**src/rtl/data_memory_be.sv**
```systemverilog
// Byte-addressable RV32 data memory: sub-word loads/stores, access-fault detection,
// and a post-reset clear engine that zeroes every word while asserting busy.
module data_memory_be #(
    parameter int ADDR_WIDTH     = 8,
    parameter int DEPTH          = 64,
    parameter int CLEAR_ON_RESET = 1
) (
    input  logic                  clk,
    input  logic                  reset,
    input  logic [ADDR_WIDTH-1:0] addr,
    input  logic [31:0]           write_data,
    input  logic                  mem_read,
    input  logic                  mem_write,
    input  logic [2:0]            funct3,
    output logic [31:0]           read_data,
    output logic                  access_fault,
    output logic                  busy
);
    localparam int IW = (DEPTH > 1) ? $clog2(DEPTH) : 1;

    typedef enum logic {S_CLEAR, S_READY} state_t;

    state_t          r_state;
    logic            r_busy;
    logic [IW-1:0]   r_clear_idx;
    logic [3:0][7:0] r_mem [DEPTH];

    logic [ADDR_WIDTH-3:0] w_widx;
    logic [IW-1:0]         w_idx;
    logic                  w_oor;
    logic                  w_fault;
    logic                  w_store;
    logic                  w_clr_we;
    logic [3:0][7:0]       w_word;
    logic [7:0]            w_byte;
    logic [15:0]           w_half;
    logic [31:0]           w_load;
    logic [3:0]            w_be;
    logic [3:0][7:0]       w_wlane;

    assign w_widx = addr[ADDR_WIDTH-1:2];
    assign w_idx  = w_widx[IW-1:0];
    // Out-of-range words fault instead of aliasing onto low memory.
    assign w_oor  = 32'(w_widx) >= 32'(DEPTH);

    always_comb begin
        w_fault = 1'b0;
        if (funct3 inside {3'b011, 3'b110, 3'b111})                  w_fault = 1'b1;
        if ((funct3 == 3'b001 || funct3 == 3'b101) && addr[0])        w_fault = 1'b1;
        if (funct3 == 3'b010 && addr[1:0] != 2'b00)                   w_fault = 1'b1;
        if (mem_write && (funct3 == 3'b100 || funct3 == 3'b101))      w_fault = 1'b1;
        if (w_oor)                                                    w_fault = 1'b1;
        w_fault = w_fault && (mem_read || mem_write) && !r_busy;
    end
    assign access_fault = w_fault;

    assign w_word = w_oor ? '0 : r_mem[w_idx];
    assign w_byte = w_word[addr[1:0]];
    assign w_half = addr[1] ? w_word[3:2] : w_word[1:0];

    always_comb begin
        w_load = '0;
        case (funct3)
            3'b000:  w_load = {{24{w_byte[7]}}, w_byte};
            3'b001:  w_load = {{16{w_half[15]}}, w_half};
            3'b010:  w_load = w_word;
            3'b100:  w_load = {24'h0, w_byte};
            3'b101:  w_load = {16'h0, w_half};
            default: w_load = '0;
        endcase
    end
    assign read_data = (mem_read && !w_fault && !r_busy) ? w_load : 32'h0;

    always_comb begin
        w_be    = 4'b0000;
        w_wlane = {4{write_data[7:0]}};
        case (funct3)
            3'b000: w_be[addr[1:0]] = 1'b1;
            3'b001: begin
                w_be    = addr[1] ? 4'b1100 : 4'b0011;
                w_wlane = {2{write_data[15:0]}};
            end
            3'b010: begin
                w_be    = 4'b1111;
                w_wlane = write_data;
            end
            default: w_be = 4'b0000;
        endcase
    end

    assign w_store  = mem_write && !w_fault && !r_busy && !reset;
    assign w_clr_we = r_busy && !reset;

    always_ff @(posedge clk) begin
        if (w_clr_we) begin
            r_mem[r_clear_idx] <= '0;
        end else if (w_store) begin
            for (int l = 0; l < 4; l++)
                if (w_be[l]) r_mem[w_idx][l] <= w_wlane[l];
        end
    end

    always_ff @(posedge clk) begin
        if (reset) begin
            r_state     <= (CLEAR_ON_RESET != 0) ? S_CLEAR : S_READY;
            r_busy      <= (CLEAR_ON_RESET != 0);
            r_clear_idx <= '0;
        end else begin
            case (r_state)
                S_CLEAR: begin
                    r_clear_idx <= r_clear_idx + 1'b1;
                    if (r_clear_idx == IW'(DEPTH - 1)) begin
                        r_state     <= S_READY;
                        r_busy      <= 1'b0;
                        r_clear_idx <= '0;
                    end
                end
                default: r_busy <= 1'b0;
            endcase
        end
    end

    assign busy = r_busy;
endmodule
```
**config.mk**
```make
export PLATFORM = asap7
export DESIGN_NAME = data_memory_be
export DESIGN_NICKNAME = d
export VERILOG_FILES = /design/src/rtl/data_memory_be.sv
export SDC_FILE = /design/constraint.sdc
export NUM_CORES = 2
export LEC_CHECK = 0
export ABC_AREA = 0
export BUFFER_PORTS_ARGS = -buffer_cell BUFx4_ASAP7_75t_R
export CELL_PAD_IN_SITES_DETAIL_PLACEMENT = 1
export CELL_PAD_IN_SITES_GLOBAL_PLACEMENT = 1
export CORE_UTILIZATION = 40
export CORNER = TC
export CTS_CLUSTER_SIZE = 16
export DETAILED_ROUTE_END_ITERATION = 16
export PLACE_DENSITY_LB_ADDON = 0.08
export SLEW_MARGIN = 20
export SYNTH_ARGS = -nofsm -noshare
export SYNTH_HDL_FRONTEND = slang
export SYNTH_SLANG_ARGS = --single-unit
```
**constraint.sdc**
```tcl
# times in ps, capacitances in fF
create_clock -name clk -period 430 [get_ports clk]
set_input_delay 21.5 -clock clk [delete_from_list [all_inputs] [get_ports clk]]
set_output_delay 21.5 -clock clk [all_outputs]
set_load 2 [all_outputs]
```
# Word level (Yosys, flattened, before mapping)
# Memories as Yosys holds them, arrays and structs flattened.
# Cells that the tools add are included.
# word_totals
ff_bits,8
mem_bits_rw,2048
in_bits,47
output_inout_bits,34
elab_cells,78
mem_count,1
# classes
addsub,1
magnitude_cmp,2
eq_ne,8
muxes,40
n_reduce_logical,23
# memory_table
memory,depth,width,read_ports,rd_clocked_by_memory_dff,write_ports,line_no,text
r_mem,64,32,1,0,1,26,logic [3:0][7:0] r_mem [DEPTH];
# op_table
operator,count
$pmux W32 S5,1
$mux W32,2
$pmux W32 S2,1
$reduce_or A32 Y1,1
$mux W1,27
$bmux W8 S2,1
$mux W16,1
$eq A3 B3 Y1 const B,4
$logic_and A1 B1 Y1,12
$mux W6,2
$pmux W4 S3,1
$mux W4,2
$mux W8,1
$add A6 B1 Y6 const B,1
$eq A3 B2 Y1 const B,2
$eq A6 B6 Y1 const B,1
$reduce_bool A2 Y1,2
$eq A3 B1 Y1 const B,1
$logic_not A1 Y1,3
$logic_not A3 Y1,1
$logic_or A1 B1 Y1,3
$lt A2 B3 Y1 const B,1
$reduce_bool A3 Y1,1
$demux W1 S2,1
$ge A2 B1 Y1 const B,1

# Depth between registers and ports, before layout
# depth
ltp_word,17
depth_mapped,15
mapped_depth_nobuf,9

# Worst setup path before layout
# OpenSTA, ideal clock, no wires.
# synth_path
path_type,register -> register
startpoint,register r_busy (netlist: busy)
endpoint,memory r_mem[35][21] (netlist name)
setup_ps,18.0
arrival_time_ps,371.0
t_required_ps,412.0
slack_ps,41.0
path_stages_with_launch,14
path_buffers,4
synth_period_minus_slack_ps,389.0
cell_sequence,DFFHQNx1 -> INVx1 -> AO21x1 -> BUFx6f -> NOR2x2 -> BUFx6f -> AOI21x1 -> AND3x2 -> BUFx6f -> AND2x2 -> NAND2x2 -> BUFx4f -> NAND2x1 -> OA21x2
# synth_between
elab_chain_cells,11
word_cells_on_any_way,25
cone_classes,17 x mux; 8 x reduce/logical
# synth_rtl
element,line_no,text
from (decl),24,logic r_busy;
from (signal assigned),106,r_busy <= (CLEAR_ON_RESET != 0);
$logic_not A1 Y1,"53, 91",
$logic_and A1 B1 Y1,53,w_fault = w_fault && (mem_read || mem_write) && !r_busy;
$logic_not A1 Y1,91,assign w_store = mem_write && !w_fault && !r_busy && !reset;
$logic_and A1 B1 Y1 (3 in series),91,
$mux W1,97,end else if (w_store) begin
$mux W1,95,if (w_clr_we) begin
$mux W1 (not written as such),99,if (w_be[l]) r_mem[w_idx][l] <= w_wlane[l];
$reduce_or A32 Y1 (no line),--,
$mux W32 (no line) (tied with other cells),--,
to (decl),26,
# Parallel ways exist; a longest one is shown, timed or not.

# Final worst setup path
# layout_path
startpoint,memory r_mem[46][7] (netlist name)
endpoint,output port read_data[19]
# layout_between
elab_chain_cells,5
# layout_rtl
element,line_no,text
$mem_v2 Z64 W32,--,
$bmux W8 S2,58,assign w_byte = w_word[addr[1:0]];
$mux W8 (not written as such),58,
$pmux W32 S5,63,case (funct3)
$mux W32,72,assign read_data = (mem_read && !w_fault && !r_busy) ? w_load : 32'h0;
to (decl),15,"output logic [31:0] read_data,"
# Every way passes these cells. The select of a mux whose other input is x is not followed.

==> qor.yml <==
timing:
  maxSlewViolCount: 0
  fin_skew_ps: 10.2
  finalHoldViolations: 0
  fmax_ghz: 1.89
  worstMarginPinSlew_ps: 157
  rsz0062_at_grt: "true"
  slew-limit-headroom: 0.509
  setup_viol: 32
  tns_ps: -2901
  finalCriticalPeriod_ps: 530
  worst_slack_ps: -99.8
  fin_crit_sh: 1.23
logic_synthesis:
  syn_area_sq_um: 1470
  synth_seq_cells: 2056
  yosys.cell_types.count: 44
  synthCells: 11600
  synth_warnings: 1
  yosysSeqAreaShare: 0.408
  syn_nets: 11600
  async_flop_share: 0
  avgSynthCellArea_sq_um: 0.127
  synthFlopType: "DFFHQNx1"
floorplanning:
  core_area_sq_um: 3660
  num_rows: 224
  die_h_microns: 62.6
  io_pins: 81
  dieArea_sq_um: 3920
  die_w_microns: 62.6
  start_util: 0.401
clock_tree:
  clock_sinks: 2056
  cts_buffer_depth: 4
  clk_latency_ps: 122
  cts_root_buffer: "BUFx16f"
  clk_pin_slew_ps: 17
  h-tree-depth: 4
  numCtsBuffers: 150
  cts_tree: "built"
critical_path:
  path_depth: 12
  path_buf_inv: 3
  startpoint_type: "flop"
  r2r-end: "r_mem[49][24]"
  endpoint: "read_data[19]"
  critical_path.max_fanout: 7
  startpoint: "r_mem[46][7]"
  cp_slowest_cell: "DFFHQNx1"
  crit_family: "compound AO/OA/AOI/OAI gates"
  crit_path_frequent_cell: "OAI21x1"
  path_class: "reg -> out"
  crit_chain: "OR2x2, OA211x2, AOI211x1, OR4x1, OAI21x1, AOI22x1, AO32x1, OAI21x1, BUFx6f, BUFx12f, NAND3x1, BUFx4f"
  required_ps: 409
  cp-end-kind: "output port"
  r2r-start: "busy"
  worst_ep_arrival_time_ps: 508
  ff2ff_path_depth: 10
  r2r_setup_slack_ps: 5
  max_stage_delay_ps: 57
routing:
  dr_wl_m4_microns: 3220
  wl_m3_microns: 21000
  post-route-drc-count: 0
  wl_per_cell_microns: 3.54
  drtIter0Drc: 2186
  firstDrtPassIters: 5
  viasPerCell: 8.46
  m2_length_microns: 18600
  ant_nets: 0
  vias: 105000
  totalWireLength_microns: 44000
global_route:
  grt_pass1_wl_microns: 62000
  grt_max_degree: 58
  grt_overflow: 0
  grt_pass1_vias: 94100
  gr-usage-all-layers: 0.130
status:
  violations: "negative setup slack"
  outcome: "finished, violations left"
layout:
  final_nets: 11800
  diodes: 0
  drive_gt1_frac: 0.309
  syn2layout_area_growth_pct: 8.09
  final_cell_area_sq_um: 1590
hold_path:
  hp-class: "in -> reg"
placed_design:
  dp_hpwl_microns: 30900
  io_buffers: 80
  dpl-instance-area_sq_um: 1510
  place.gp.congestion: 0.590
  dp_slack_ps: -62.0
flow_run:
  max_cap_viol_count: 0
pwr:
  ir_drop_v: 0.00409
  leakage_uw: 1.69
  finalPower_uw: 13300
  power-per-cell-area_nw_per_um2: 8400
-- sequential cells by signal, indices dropped and copies added, names as in the netlist --
register     flops
r_mem         2048
r_clear_idx      6
busy             1
r_state          1
-- metrics by stage --
step / std cells / utilization / hold slack (ps)
floorplan: 11600 / - / 18.7
finish: 12400 / 0.434 / 26.3
global placement: 12200 / 0.412 / 51.7
CTS: 12400 / 0.433 / 0.0544
detailed placement: 12200 / 0.412 / 51.1
global route: 12400 / 0.434 / 15.1
-- kinds of logic after synthesis --
group	share of synthesized area
AO/OA/AOI/OAI	0.270
AND/OR/NAND/NOR	0.232
flip-flops	0.408
buffers and inverters	0.0892
XOR/XNOR	0.000109
-- cells in the final DEF, fill, tap and decap left out, types with 20 or more instances in the layout --
master,n
AO221x1,42
NOR2x1,1179
INVx1,542
AND3x1,367
BUFx24,142
AO32x1,26
BUFx2,53
OAI21x1,102
DFFHQNx1,2056
AND2x2,564
NAND2x1,1284
BUFx10,27
OA211x2,579
OR2x2,52
BUFx4,45
AOI21x1,103
OA21x2,925
AO21x2,41
NAND3x1,22
NAND2x2,54
BUFx3,526
OR3x1,193
AO21x1,2145
BUFx6f,488
BUFx4f,20
AND2x4,23
OR4x1,21
-- worst min-delay path by stage --
| stage | start | end | slack, ps | cells after the start |
|---|---|---|---|---|
| finish | write_data[25] | r_mem[33][25] | 26 | 6 |
| global route | write_data[25] | r_mem[33][25] | 15 | 6 |
| CTS | write_data[6] | r_mem[6][6] | 0.05 | 5 |
| detailed placement | reset | r_state | 51 | 2 |
| global placement | reset | r_state | 52 | 2 |
| floorplan | reset | r_state | 19 | 1 |
-- tightest hold or removal path, stage by stage --
cell and delay, ps:
BUFx4 22, AO32x1 23, BUFx2 17, OA21x2 31, BUFx2 26, AO21x1 22
-- cells in the mapped netlist, types with 2 or more instances --
cell type,count,area [sq um]
AOI22x1,13,1.90
NAND2x1,1284,112
BUFx2,677,49.4
OA33x2,10,1.46
OA21x2,925,94.4
NAND2x2,51,7.44
AO21x2,36,3.67
BUFx6f,219,31.9
NAND3x2,12,3.50
INVx1,545,23.8
AND2x4,22,3.21
BUFx12f,20,5.25
AOI21x1,103,12.0
NOR2x2,2,0.292
BUFx4f,32,3.73
OAI22x1,9,1.31
AND3x1,368,32.2
AO33x2,11,1.60
AND3x2,5,0.510
AND2x2,566,49.5
AO21x1,2150,188
AO32x1,27,3.15
OR2x2,52,4.55
OAI21x1,102,11.9
AND4x1,5,0.510
OR4x1,21,2.14
NOR2x1,1178,103
AO221x1,42,6.12
AOI211x1,19,3.32
DFFHQNx1,2056,600
OR3x1,196,17.1
OA211x2,579,67.5
BUFx3,193,16.9
NAND3x1,27,4.33
-- area by class of cell --
cell class                      instances  area [sq um]
Clock inverter                          5          1.43
Inverter                              546          24.1
Multi-Input combinational cell       7828           741
Tap cell                              674          19.7
Clock buffer                          159          66.9
Timing Repair Buffer                 1166           136
Sequential cell                      2056           600
Fill cell                           21800          2070
-- power by group --
part / switching, uW / internal [uW] / leakage [uW]
combinational: 711 / 756 / 1.14
sequential: 140 / 6050 / 0.440
clock: 2140 / 3540 / 0.111
total: 2990 / 10300 / 1.69
-- routing by layer --
layer	global-route usage	vias to the layer above	part of all wire
M1	-	38900	-
M7	0	-	0
M2	0.318	61300	0.42
M5	0.0235	4	0.027
M3	0.266	4488	0.48
M6	0	0	0.000045
M4	0.0259	465	0.073
-- repair_timing --
| item | CTS | global route |
|---|---|---|
| hold buffers | 52 | 0 |
| cloned | 2 | 3 |
| setup buffers | 30 | 12 |
| gates resized for setup | 64 | 16 |
| pin swaps | 69 | 37 |
| setup endpoints to repair | 75 | 732 |
| endpoints found under the hold margin | 1029 | 0 |
Power figures use the tool's default switching activity.
